## src/rtl/load_store_unit_if.sv

```systemverilog
// Request/response and data-memory port bundle for load_store_unit.
// master = execute stage plus memory side, slave = the LSU itself.
interface load_store_unit_if #(
  parameter int DATA_WIDTH = 64,
  parameter int ADDR_WIDTH = 10
);
  // Handshake: a request transfers on a rising edge where req_valid & req_ready are both 1.
  // req_ready is high only while the unit is idle; done pulses for one cycle per request.
  logic                  req_valid;
  logic                  req_ready;
  logic                  we;
  logic [2:0]            funct3;
  logic [ADDR_WIDTH-1:0] addr;
  logic [DATA_WIDTH-1:0] wdata;
  logic [DATA_WIDTH-1:0] rdata;
  logic                  done;
  logic                  fault;
  logic [ADDR_WIDTH-1:0] mem_addr;
  logic                  mem_we;
  logic [DATA_WIDTH-1:0] mem_wdata;
  logic [DATA_WIDTH-1:0] mem_rdata;

  modport master (
    output req_valid, we, funct3, addr, wdata, mem_rdata,
    input  req_ready, rdata, done, fault, mem_addr, mem_we, mem_wdata
  );

  modport slave (
    input  req_valid, we, funct3, addr, wdata, mem_rdata,
    output req_ready, rdata, done, fault, mem_addr, mem_we, mem_wdata
  );
endinterface

```

## src/rtl/load_store_unit.sv

```systemverilog
// Load/store formatter for a 64-bit word memory without byte enables; sub-word stores are read-modify-write.
// Optional macro LSU_ALIGN_CHECK_EN: fault misaligned H/W/D instead of clearing the low address bits.
module load_store_unit #(
  parameter int DATA_WIDTH = 64,
  parameter int ADDR_WIDTH = 10
) (
  input  logic               i_clk,
  input  logic               i_arst,
  load_store_unit_if.slave   bus,
  output logic [1:0]         state_dbg
);
  localparam int NB = DATA_WIDTH / 8;

  typedef enum logic [1:0] {IDLE, ACCESS, WRITE, RESP} state_t;

  state_t                state;
  logic [ADDR_WIDTH-1:0] addr_q;
  logic [2:0]            funct3_q;
  logic                  we_q;
  logic [DATA_WIDTH-1:0] wdata_q;
  logic                  fault_q;
  logic [DATA_WIDTH-1:0] merge_q;
  logic [DATA_WIDTH-1:0] rdata_q;

  logic [2:0]            low_mask;
  logic                  illegal_f3;
  logic                  misaligned;
  logic                  req_fault;
  logic [ADDR_WIDTH-1:0] acc_addr;

  always_comb begin
    low_mask   = 3'b000;
    illegal_f3 = bus.we ? bus.funct3[2] : (bus.funct3 == 3'b111);
    case (bus.funct3[1:0])
      2'b00:   low_mask = 3'b000;
      2'b01:   low_mask = 3'b001;
      2'b10:   low_mask = 3'b011;
      default: low_mask = 3'b111;
    endcase
`ifdef LSU_ALIGN_CHECK_EN
    misaligned = |(bus.addr[2:0] & low_mask);
    acc_addr   = bus.addr;
`else
    // Without the check, the access is pulled down to its natural boundary.
    misaligned = 1'b0;
    acc_addr   = bus.addr & ~{{(ADDR_WIDTH-3){1'b0}}, low_mask};
`endif
    req_fault  = illegal_f3 | misaligned;
  end

  logic [DATA_WIDTH-1:0] shifted;
  logic [DATA_WIDTH-1:0] load_val;

  always_comb begin
    shifted  = bus.mem_rdata >> {addr_q[2:0], 3'b000};
    load_val = '0;
    case (funct3_q)
      3'b000:  load_val = {{(DATA_WIDTH-8){shifted[7]}},   shifted[7:0]};
      3'b001:  load_val = {{(DATA_WIDTH-16){shifted[15]}}, shifted[15:0]};
      3'b010:  load_val = {{(DATA_WIDTH-32){shifted[31]}}, shifted[31:0]};
      3'b011:  load_val = shifted;
      3'b100:  load_val = {{(DATA_WIDTH-8){1'b0}},  shifted[7:0]};
      3'b101:  load_val = {{(DATA_WIDTH-16){1'b0}}, shifted[15:0]};
      3'b110:  load_val = {{(DATA_WIDTH-32){1'b0}}, shifted[31:0]};
      default: load_val = '0;
    endcase
  end

  logic [NB-1:0]         byte_base;
  logic [NB-1:0]         byte_mask;
  logic [DATA_WIDTH-1:0] wshift;
  logic [DATA_WIDTH-1:0] merged;

  // Byte lanes covered by the store take the shifted store data; the rest keep the word just read.
  always_comb begin
    byte_base = '0;
    case (funct3_q[1:0])
      2'b00:   byte_base = NB'(8'h01);
      2'b01:   byte_base = NB'(8'h03);
      2'b10:   byte_base = NB'(8'h0F);
      default: byte_base = NB'(8'hFF);
    endcase
    byte_mask = byte_base << addr_q[2:0];
    wshift    = wdata_q << {addr_q[2:0], 3'b000};
    merged    = '0;
    for (int i = 0; i < NB; i++) begin
      merged[8*i +: 8] = byte_mask[i] ? wshift[8*i +: 8] : bus.mem_rdata[8*i +: 8];
    end
  end

  logic is_sd;
  assign is_sd = we_q & (funct3_q == 3'b011);

  // Memory strobes decode straight from state so an async reset kills a pending write at once.
  assign bus.mem_we    = (state == WRITE) | ((state == ACCESS) & is_sd);
  assign bus.mem_wdata = (state == WRITE) ? merge_q :
                         ((state == ACCESS) & is_sd) ? wdata_q : '0;
  assign bus.mem_addr  = {addr_q[ADDR_WIDTH-1:3], 3'b000};
  assign bus.req_ready = (state == IDLE);
  assign bus.done      = (state == RESP);
  assign bus.fault     = (state == RESP) & fault_q;
  assign bus.rdata     = rdata_q;
  assign state_dbg     = state;

  always_ff @(posedge i_clk or posedge i_arst) begin
    if (i_arst) begin
      state    <= IDLE;
      addr_q   <= '0;
      funct3_q <= '0;
      we_q     <= 1'b0;
      wdata_q  <= '0;
      fault_q  <= 1'b0;
      merge_q  <= '0;
      rdata_q  <= '0;
    end else begin
      case (state)
        IDLE: begin
          if (bus.req_valid) begin
            addr_q   <= acc_addr;
            funct3_q <= bus.funct3;
            we_q     <= bus.we;
            wdata_q  <= bus.wdata;
            fault_q  <= req_fault;
            rdata_q  <= '0;
            state    <= req_fault ? RESP : ACCESS;
          end
        end
        ACCESS: begin
          if (!we_q) begin
            rdata_q <= load_val;
            state   <= RESP;
          end else if (is_sd) begin
            state   <= RESP;
          end else begin
            merge_q <= merged;
            state   <= WRITE;
          end
        end
        WRITE:   state <= RESP;
        RESP:    state <= IDLE;
        default: state <= IDLE;
      endcase
    end
  end
endmodule

```

## src/flat_wrapper.sv

```systemverilog
// flat-port wrapper written by rule: the top's interface ports become plain ports
module load_store_unit_flat 
#(
  parameter int DATA_WIDTH = 64,
  parameter int ADDR_WIDTH = 10
)
  (i_clk, i_arst, state_dbg, bus_req_valid, bus_we, bus_funct3, bus_addr, bus_wdata, bus_mem_rdata, bus_req_ready, bus_rdata, bus_done, bus_fault, bus_mem_addr, bus_mem_we, bus_mem_wdata);
  load_store_unit_if #(.DATA_WIDTH(DATA_WIDTH), .ADDR_WIDTH(ADDR_WIDTH)) bus_i ();
  input  logic i_clk;
  input  logic i_arst;
  output logic [1:0] state_dbg;
  input wire logic [$bits(bus_i.req_valid)-1:0] bus_req_valid;
  input wire logic [$bits(bus_i.we)-1:0] bus_we;
  input wire logic [$bits(bus_i.funct3)-1:0] bus_funct3;
  input wire logic [$bits(bus_i.addr)-1:0] bus_addr;
  input wire logic [$bits(bus_i.wdata)-1:0] bus_wdata;
  input wire logic [$bits(bus_i.mem_rdata)-1:0] bus_mem_rdata;
  output wire logic [$bits(bus_i.req_ready)-1:0] bus_req_ready;
  output wire logic [$bits(bus_i.rdata)-1:0] bus_rdata;
  output wire logic [$bits(bus_i.done)-1:0] bus_done;
  output wire logic [$bits(bus_i.fault)-1:0] bus_fault;
  output wire logic [$bits(bus_i.mem_addr)-1:0] bus_mem_addr;
  output wire logic [$bits(bus_i.mem_we)-1:0] bus_mem_we;
  output wire logic [$bits(bus_i.mem_wdata)-1:0] bus_mem_wdata;
  assign bus_i.req_valid = bus_req_valid;
  assign bus_i.we = bus_we;
  assign bus_i.funct3 = bus_funct3;
  assign bus_i.addr = bus_addr;
  assign bus_i.wdata = bus_wdata;
  assign bus_i.mem_rdata = bus_mem_rdata;
  assign bus_req_ready = bus_i.req_ready;
  assign bus_rdata = bus_i.rdata;
  assign bus_done = bus_i.done;
  assign bus_fault = bus_i.fault;
  assign bus_mem_addr = bus_i.mem_addr;
  assign bus_mem_we = bus_i.mem_we;
  assign bus_mem_wdata = bus_i.mem_wdata;
  load_store_unit #(.DATA_WIDTH(DATA_WIDTH), .ADDR_WIDTH(ADDR_WIDTH)) u_core (.i_clk(i_clk), .i_arst(i_arst), .bus(bus_i), .state_dbg(state_dbg));
endmodule
```

## config.mk

```make
export PLATFORM = asap7
export DESIGN_NAME = load_store_unit_flat
export DESIGN_NICKNAME = d
export VERILOG_FILES = /design/src/rtl/load_store_unit_if.sv /design/src/rtl/load_store_unit.sv /design/src/flat_wrapper.sv
export SDC_FILE = /design/constraint.sdc
export NUM_CORES = 1
export LEC_CHECK = 0
export ABC_AREA = 1
export BUFFER_PORTS_ARGS = -buffer_cell BUFx2_ASAP7_75t_R
export CORE_MARGIN = 1.5
export CORE_UTILIZATION = 40
export CORNER = BC
export CTS_BUF_LIST = BUFx8_ASAP7_75t_R
export CTS_CLUSTER_DIAMETER = 40
export DETAILED_ROUTE_END_ITERATION = 7
export SLEW_MARGIN = 15
export SYNTH_ARGS = -nofsm -noshare
export SYNTH_HDL_FRONTEND = slang
export SYNTH_SLANG_ARGS = --single-unit
export TNS_END_PERCENT = 20
```

## constraint.sdc

```tcl
# times in ps, capacitances in fF
create_clock -name i_clk -period 1450 [get_ports i_clk]
set_input_delay 290 -clock i_clk [delete_from_list [all_inputs] [get_ports i_clk]]
set_output_delay 290 -clock i_clk [all_outputs]
set_load 1 [all_outputs]
```

==> metrics.txt, run 1 <==
Sw Pwr 876.6 uW; port buffer count 285; f_max 1496 MHz; largest net degree at the start of global routing approximately 120; Die Height 26.48 um; Pint 911.0 uW; Crit path required time 1160 ps; clock power share 10.5%; # DRC 0; Die W ~26 um; max cap viols 0; Setup Buffers After CTS 0; critical path's slowest cell DFFASRHQNx1; startpoint types flop; slowest cell delay on critical path 68 ps; PwrDens 7068 nW/um2; H-tree Lvls 1; combinational fraction of design power approximately two thirds; number of diodes 0; Synth warnings 1; Final Hold Vio Count 0; crit path cell chain NOR2x1, NAND2x1, INVx1, AND3x1, BUFx3, AO32x1, BUFx2; CP max FO 65; Switching Share 49.03%; CTS Buf Count 27; hpwl dp 5.729 mm; status complete, no violations; layout cell share with drive strength beyond 1 23.07%; clock-pin slew on the worst setup and hold paths 13 ps; sequential cell area 79.23 um2; post-route minimum period 668.4 ps; CP Data Arrival Time 378 ps; multi-input logic area around 120 um2; vias in the first global route 16020; nets 2320; Fin Setup TNS 0 ps; total track usage 12.50%; Syn-to-layout area delta 14.70%; core area 544.2 um2; setup ws final 781.6 ps; HP Class reg -> reg; Fillers 3029; Vias 18630; Routability Congestion 0.6137; period utilization 46.09%; Post-CTS Hold Buffers 0; WS Path Type reg -> out; routed wire length 7.603 mm; Worst Max-Slew Pin Slew 252.3 ps; Max Transition Viols Final 0; Initial DRC Count around 440; Vias per Instance 7.879; Seq cells post-synth around 210; Slew Limit Headroom 21.16%; clk root buf BUFx8; sequential area share after synthesis ~36%; RSZ-0062 raised after global routing no; Post-DRT Antenna Nets 0; Final Setup Violations 0; Final Total Pwr 1788 uW; Synth cell types 32; Initial Utilization 40.52%; Leak 0.1236 uW; clk_skew 4.352 ps; CP endpoint kind output port; first-pass iteration count of the detailed router 4; routed len/inst 3.215 um; worst vdd ir 2.279 mV; Cell Area, Synth 220.5 um2; Cells after Synth 1782; # rows 86; I/O pin count 289; CTS tree built; Congestion Overflow GR 0; worst skew pair latency 65 ps; CTS Sinks about 210; Mean Syn Cell Area 0.1238 um2; register share of total power 24.5%; post-CTS sizing 0; largest buffer count on any clock path 3; die area 701.1 um2; global-route wire length before repair 10.69 mm; pre-CTS WS 827.0 ps
==> layout by cell type (no fill, tap or decap), drive strengths merged <==
master and count:
AND3 37, BUF 337, TIELO 3, OA21 55, OAI22 17, OR3 1
OA22 5, AND2 64, AOI221 2, NAND3 1, TIEHI 209, OA211 12
INV 282, AO21 213, DFFASRHQN 209, AOI22 36, AO22 11, NOR2 181
NAND2 160, AO32 74, XNOR2 1, OAI21 160, NOR3 32, OR2 13
AOI21 78
==> worst paths after layout <==
| path | from | to | slack [ps] | depth (start not counted) |
|---|---|---|---|---|
| worst max register to register | u_core.addr_q[0]$_DFFE_PP0P_ | u_core.bus.rdata[51]$_DFFE_PP0P_ | 911 | 10 |
| max in group asynchronous | i_arst | u_core.wdata_q[4]$_DFFE_PP0P_ | 976 | 5 |
| worst min-delay path | u_core.bus.rdata[16]$_DFFE_PP0P_ | u_core.bus.rdata[16]$_DFFE_PP0P_ | 39 | 1 |
| worst max-delay path | u_core.funct3_q[0]$_DFFE_PP0P_ | bus_mem_wdata[4] | 782 | 7 |
| worst min register to register | u_core.bus.rdata[16]$_DFFE_PP0P_ | u_core.bus.rdata[16]$_DFFE_PP0P_ | 39 | 1 |
| min in group asynchronous | i_arst | u_core.bus.rdata[51]$_DFFE_PP0P_ | 236 | 2 |
==> metrics by stage <==
stage / std cells / cell area (um2) / hold slack (ps) / utilization, %
floorplan: 1992 / 229.7 / 36.88 / -
global placement: 2317 / 246.2 / 38.50 / 45.24
detailed placement: 2317 / 246.2 / 38.49 / 45.24
CTS: 2364 / 252.6 / 38.75 / 46.42
global route: 2365 / 252.9 / 39.53 / 46.48
finish: 2365 / 252.9 / 38.59 / 46.48
==> per-layer routing <==
metal / vias to the layer above / share of wire [%] / track usage, % / wire, um
M6: 0 / 0 / 0 / 0
M5: 4 / 7.4 / 5.483 / 560
M4: 329 / 12 / 3.823 / 877
M2: 10240 / 34 / 27.38 / 2573
M1: 6483 / - / - / -
M3: 1583 / 47 / 24.61 / 3590
M7: - / 0 / 0 / 0
==> cells by family (layout without fill, tap and decap cells) <==
| group | after synthesis | in the layout | share of synthesized area [%] |
|---|---|---|---|
| compound gates | 663 | 663 | 32.81 |
| xor+xnor | 1 | 1 | 0.07273 |
| flops | 209 | 209 | 35.93 |
| simple gates | 489 | 489 | 20.65 |
| other cells | 2 | 212 | 0.03967 |
| buf+inv | 418 | 619 | 10.51 |
==> worst max-delay path, delay by kind of cell (launching register included) <==
family	cells	cell delay [ps]
flops	1	68
compound gates	1	53
buf+inv	3	82
simple gates	3	66
==> state kept, by name, indices dropped and copies added (netlist names) <==
register / count
u_core.wdata_q: 64
u_core.bus.rdata: 64
u_core.we_q: 1
u_core.merge_q: 64
u_core.state_dbg: 2
u_core.funct3_q: 3
u_core.addr_q: 10
u_core.fault_q: 1
==> synth_stat cells <==
master | instances | area share, %
BUFx6f | 2 | 0.13
DFFASRHQNx1 | 209 | 36
INVx1 | 265 | 5.3
NAND2x2 | 5 | 0.33
OA22x2 | 5 | 0.33
AND2x2 | 64 | 2.5
TIELOx1 | 1 | 0.020
AOI21x1 | 78 | 4.1
AOI221x1 | 2 | 0.19
OAI22x1 | 17 | 1.1
NOR2x2 | 1 | 0.066
OA211x2 | 12 | 0.63
OR3x1 | 1 | 0.040
BUFx12f | 1 | 0.12
AO21x1 | 213 | 8.4
OAI21x1 | 160 | 8.5
NAND3x1 | 1 | 0.073
AO32x1 | 74 | 3.9
BUFx2 | 141 | 4.7
XNOR2x2 | 1 | 0.073
NOR2x1 | 180 | 7.1
INVx2 | 1 | 0.026
OR2x2 | 13 | 0.52
NOR3x1 | 32 | 2.3
AOI22x1 | 36 | 2.4
INVx3 | 1 | 0.033
NAND2x1 | 155 | 6.1
AO22x1 | 11 | 0.65
OA21x2 | 55 | 2.5
BUFx3 | 7 | 0.28
TIEHIx1 | 1 | 0.020
AND3x1 | 37 | 1.5
==> power groups by stage <==
stage / registers, uW / logic (uW) / clock network, uW
after floorplan: 418 / 960 / 0
after global placement: 441 / 1140 / 0
after detailed placement: 441 / 1140 / 0
after CTS: 437 / 1150 / 188
after global routing: 442 / 1200 / 196
final: 438 / 1160 / 188
==> layout make-up <==
class	count	share of cell area, %
multi-input cells	1153	46.74
clock inverters	15	0.3286
flip-flops and latches	209	31.32
well taps	172	1.983
tie cells	212	3.666
clock buffers	32	2.214
repair buffers	305	9.090
inverters	267	4.652
No activity file was read; power rests on OpenSTA's default activity.
==> inputs of run 2 (changes only) <==
==> constraint.sdc (replaced) <==
# times in ps, capacitances in fF
create_clock -name i_clk -period 690 [get_ports i_clk]
set_input_delay 138 -clock i_clk [delete_from_list [all_inputs] [get_ports i_clk]]
set_output_delay 138 -clock i_clk [all_outputs]
set_load 1 [all_outputs]
==> run 2 against run 1 <==
Worst hold slack gained 0.32 ps. Power grew 110%. Worst setup slack lost 660 ps. Combinational power grew 110%. Flip-flop and latch count is the same. Non-clock buffer count grew 1. Core utilization grew 0.11 points. Sequential share of layout area shrank 0.074 points. Die area is the same.
==> metrics.txt, run 2 (synthesis results as in run 1) <==
global-route wire length before repair 10.75 mm (+0.57%); period utilization between 80% and 90%; status complete, no violations; Initial Utilization 40.52% (unchanged); buffer and inverter count on the worst path 4 (+1); Post-CTS Hold Buffers 0 (unchanged); routed wire length 7.617 mm (+0.18%); PwrDens 14950 nW/um2 (+110%); largest buffer count on any clock path 3 (unchanged); die area 701.1 um2 (unchanged); CP Data Arrival Time 432 ps (+53 ps); Hold Path End u_core.bus.rdata[8]$_DFFE_PP0P_; Max Transition Viols Final 0 (unchanged); WS Path Type reg -> out; multi-input logic area 118.2 um2 (unchanged); f_max 1756 MHz; hold depth 1 (unchanged); CP endpoint kind output port; placed cell count 2319 (+0.086%); core area 544.2 um2 (unchanged); Final Total Pwr 3792 uW (+110%); Crit path required time 552 ps (-608 ps); Initial DRC Count 471 (+6.3%); I/O pin count 289 (unchanged); Fillers 3050 (+0.69%); worst r2r src u_core.addr_q[0]$_DFFE_PP0P_; clk root buf BUFx8; Final Hold Vio Count 0 (unchanged); Post-DRT Antenna Nets 0 (unchanged); clock-pin slew on the worst setup and hold paths 13 ps (about the same); RSZ-0062 raised after global routing no; commonest non-fill, non-tap cell in the layout BUFx2; Syn-to-layout area delta 14.97%; startpoint types flop; most frequent cells in the layout 285 x BUFx2, 267 x INVx1, 213 x AO21x1; worst reg2reg path depth 9 (-1); fin cells 2366 (+0.042%); Worst Max-Slew Pin Slew 266.5 ps (+14.20 ps); Routability Congestion 0.6177 (+0.65%); H-tree Lvls 1 (unchanged); first-pass iteration count of the detailed router 4 (unchanged); clk_skew 5.394 ps (+1.042 ps); CTS Buf Count 26 (-3.7%); sequential cell area 79.23 um2 (unchanged); hpwl dp 5.896 mm (+2.9%); post-CTS sizing 0 (unchanged); layout cell share with drive strength beyond 1 23.34% (+0.26 points); Die Height 26.48 um (unchanged); slowest cell delay on critical path 58 ps (-10 ps); largest net degree at the start of global routing 110 (-6.8%); port buffer count 285 (unchanged); Top delay family on crit path buffers and inverters; total track usage 12.61% (+0.12 points); worst reg2reg endpoint u_core.merge_q[51]$_DFFE_PP0P_; CTS Sinks 209 (unchanged); critical path's slowest cell AND3x1; worst vdd ir 4.383 mV (+92%); Leak 0.1244 uW (+0.60%); Final Setup Violations 0 (unchanged); CP max FO 67 (+3.1%); worst skew pair latency 66 ps (about the same); CTS tree built; Vias 18620 (-0.059%); number of diodes 0 (unchanged); crit path cell chain INVx1, BUFx3, NOR2x1, AND3x1, BUFx3, AO32x1, BUFx2; nets 2320 (unchanged); Vias per Instance 7.871 (-0.10%); max cap viols 0 (unchanged); vias in the first global route 16190 (+1.0%); Congestion Overflow GR 0 (unchanged); Fin Setup TNS 0 ps (unchanged); FF-to-FF setup slack 225 ps (-686 ps); # DRC 0 (unchanged); CP dominant cell by count BUFx3; Slew Limit Headroom 16.72% (-4.4 points); post-route minimum period 569.6 ps; routed len/inst 3.219 um (+0.14%); HP Class reg -> reg; # rows 86 (unchanged); min-delay src u_core.bus.rdata[8]$_DFFE_PP0P_; Setup Buffers After CTS 0 (unchanged); Die W 26.48 um (unchanged)
-- run 2: cell types whose count changed in the layout (fill, tap and decap cells not counted), sizes merged --
cell | previous run | this run
BUF | 337 | 342
INV | 282 | 278
-- run 2: metrics by stage --
| step | util (%) | setup WS, ps | instance area, um2 | hold WS [ps] |
|---|---|---|---|---|
| 4_1_cts | 46.59 | 162.6 | 253.5 | 38.91 |
| 2_1_floorplan | - | 156.2 | 229.7 | 36.88 |
| 5_1_grt | 46.59 | 123.4 | 253.5 | 40.05 |
| 6_report | 46.59 | 120.4 | 253.5 | 38.91 |
| 3_3_place_gp | 45.27 | 245.9 | 246.3 | 38.23 |
| 3_5_place_dp | 45.31 | 235.9 | 246.6 | 38.65 |
-- run 2: metal layers --
metal / global-route usage (%) / wire length, um / vias up / share of wire (%)
M7: 0 / 0 / - / 0
M5: 5.062 / 536 / 4 / 7.0
M6: 0 / 0 / 0 / 0
M4: 3.900 / 879 / 298 / 12
M2: 27.89 / 2593 / 10260 / 34
M3: 24.98 / 3606 / 1580 / 47
M1: - / - / 6484 / -
-- run 2: worst max-delay path by stage --
| stage | from | end | slack (ps) | cells past startpoint |
|---|---|---|---|---|
| floorplan | i_arst | u_core.addr_q[0]$_DFFE_PP0P_ | 156 | 1 |
| global placement | u_core.state_dbg[1]$_DFFE_PP0P_ | bus_mem_wdata[24] | 246 | 7 |
| detailed placement | u_core.state_dbg[1]$_DFFE_PP0P_ | bus_mem_wdata[39] | 236 | 7 |
| CTS | u_core.state_dbg[1]$_DFFE_PP0P_ | bus_mem_wdata[39] | 163 | 7 |
| global route | u_core.state_dbg[1]$_DFFE_PP0P_ | bus_mem_wdata[39] | 123 | 7 |
| finish | u_core.state_dbg[1]$_DFFE_PP0P_ | bus_mem_wdata[39] | 120 | 7 |
-- run 2: cell type report --
cell class / count / area share (%)
Sequential cell: 209 / 31.25
Tie cell: 212 / 3.657
Clock inverter: 11 / 0.2530
Timing Repair Buffer: 306 / 9.103
Tap cell: 172 / 1.978
Multi-Input combinational cell: 1153 / 46.63
Clock buffer: 36 / 2.484
Inverter: 267 / 4.641
-- run 2: power by group --
part / internal, uW / switching (uW)
Sequential: 720 / 197
Combinational: 981 / 1470
Clock: 239 / 180
Total: 1940 / 1850
==> inputs of run 3 (changes only) <==
==> constraint.sdc (replaced) <==
# times in ps, capacitances in fF
create_clock -name i_clk -period 560 [get_ports i_clk]
set_input_delay 112 -clock i_clk [delete_from_list [all_inputs] [get_ports i_clk]]
set_output_delay 112 -clock i_clk [all_outputs]
set_load 1 [all_outputs]
==> run 3 against run 2 <==
Design area up 0.20%. Clock skew up 1.0 ps. Core utilization up 0.094 points. Clock power up 23%. Global-route usage down 0.19 points. Via count down 0.11%. Critical path type unchanged. Largest power group unchanged.
==> metrics.txt, run 3 (synthesis results as in run 1) <==
worst reg2reg endpoint u_core.bus.rdata[45]$_DFFE_PP0P_; layout cell share with drive strength beyond 1 23.36% (+0.024 points); die area 701.1 um2 (unchanged); max cap viols 0 (unchanged); FF-to-FF setup slack 148 ps (-77 ps); worst vdd ir 5.790 mV (+32%); largest buffer count on any clock path 3 (unchanged); CP max FO 40 (-40%); global-route wire length before repair 10.60 mm (-1.4%); Post-CTS Hold Buffers 0 (unchanged); M3 WL 3.579 mm (-0.75%); Die W 26.48 um (unchanged); Slew Limit Headroom 23.34% (+6.6 points); placed cell count 2320 (+0.043%); clock-pin slew on the worst setup and hold paths 13 ps (about the same); Syn-to-layout area delta 15.20%; first-pass iteration count of the detailed router 4 (unchanged); core area 544.2 um2 (unchanged); routed wire length 7.514 mm (-1.4%); min-delay src u_core.bus.rdata[29]$_DFFE_PP0P_; hold depth 1 (unchanged); port buffer count 285 (unchanged); number of diodes 0 (unchanged); worst reg2reg path depth 9 (unchanged); clk root buf BUFx8; nets 2323 (+0.13%); Fillers 2996 (-1.8%); post-CTS sizing 0 (unchanged); RSZ-0062 raised after global routing no; commonest non-fill, non-tap cell in the layout BUFx2; routed len/inst 3.173 um (-1.4%); total track usage 12.42% (-0.19 points); Fin Setup TNS 0 ps (unchanged); period utilization 89.78%; Setup Buffers After CTS 0 (unchanged); worst skew pair latency 67 ps (about the same); Die Height 26.48 um (unchanged); Routability Congestion 0.6185 (+0.13%); Congestion Overflow GR 0 (unchanged); CTS Sinks 209 (unchanged); CP endpoint kind output port; Worst Max-Slew Pin Slew 245.3 ps (-21.18 ps); HP Class reg -> reg; startpoint types flop; wl on M2 2.563 mm (-1.2%); vias in the first global route 16000 (-1.1%); worst r2r src u_core.addr_q[2]$_DFFE_PP0P_; Final Setup Violations 0 (unchanged); PwrDens 18290 nW/um2 (+22%); f_max 1989 MHz; Initial Utilization 40.52% (unchanged); CP Data Arrival Time 391 ps (-41 ps); post-route minimum period 502.8 ps; CTS Buf Count 27 (+3.8%); Final Hold Vio Count 0 (unchanged); WS Path Type reg -> out; Hold Path End u_core.bus.rdata[29]$_DFFE_PP0P_; I/O pin count 289 (unchanged); Initial DRC Count 529 (+12%); # rows 86 (unchanged); CTS tree built; Post-DRT Antenna Nets 0 (unchanged); Crit path required time 448 ps (-104 ps); Leak 0.1247 uW (+0.24%); clk_skew 6.413 ps (+1.019 ps); # DRC 0 (unchanged); largest net degree at the start of global routing 121 (+10%); H-tree Lvls 1 (unchanged); Max Transition Viols Final 0 (unchanged); Vias 18600 (-0.11%); hpwl dp 5.798 mm (-1.7%); fin cells 2368 (+0.085%); most frequent cells in the layout 285 x BUFx2, 268 x INVx1, 213 x AO21x1; Vias per Instance 7.856 (-0.20%); Placed Area 246.6 um2 (about the same); DR WL M4 839 um (-4.6%); status complete, no violations; final instance area 254.0 um2 (+0.20%)
run 3: routing by layer:
| metal | up-vias | track usage (%) |
|---|---|---|
| M3 | 1467 | 24.67 |
| M2 | 10350 | 27.45 |
| M6 | 0 | 0 |
| M1 | 6489 | - |
| M7 | - | 0 |
| M4 | 299 | 3.681 |
| M5 | 2 | 5.074 |
run 3: layout make-up:
type	instances	area [um2]	area share (%)
inverters	267	11.77	4.632
flip-flops and latches	209	79.23	31.19
tie cells	212	9.273	3.650
repair buffers	308	23.43	9.223
multi-input cells	1153	118.2	46.54
clock buffers	35	6.124	2.410
well taps	172	5.016	1.974
clock inverters	12	0.9769	0.3845
run 3: metrics by stage:
stage / utilization (%) / power, uW / hold WS (ps) / setup WS (ps)
floorplan: - / 3566 / 36.88 / 52.22
global placement: 45.32 / 4083 / 38.30 / 122.0
detailed placement: 45.32 / 4095 / 38.52 / 118.4
CTS: 46.62 / 4611 / 38.78 / 67.99
global route: 46.68 / 4778 / 39.21 / 42.75
finish: 46.68 / 4645 / 38.49 / 57.21
run 3: power breakdown:
group | leakage [uW] | internal, uW | switching (uW) | total, uW
Combinational | 0.0951 | 1190 | 1810 | 3000
Clock | 0.00579 | 289 | 227 | 516
Sequential | 0.0237 | 887 | 245 | 1130
run 3: worst max-delay path by stage:
stage	startpoint	end	slack (ps)	depth (start not counted)
3_3_place_gp	bus_req_valid	u_core.bus.rdata[27]$_DFFE_PP0P_	122	5
4_1_cts	u_core.funct3_q[0]$_DFFE_PP0P_	bus_mem_wdata[29]	68	7
2_1_floorplan	i_arst	u_core.addr_q[0]$_DFFE_PP0P_	52	1
6_report	u_core.funct3_q[0]$_DFFE_PP0P_	bus_mem_wdata[29]	57	7
5_1_grt	u_core.funct3_q[0]$_DFFE_PP0P_	bus_mem_wdata[29]	43	7
3_5_place_dp	bus_req_valid	u_core.bus.rdata[23]$_DFFE_PP0P_	118	5
run 3: critical path, cell delays in order, from the launching register on:
cell and delay [ps]:
DFFASRHQNx1 66, NOR2x1 23, NAND2x1 21, INVx1 34, AND3x1 53, BUFx3 43
AO32x1 38, BUFx2 15
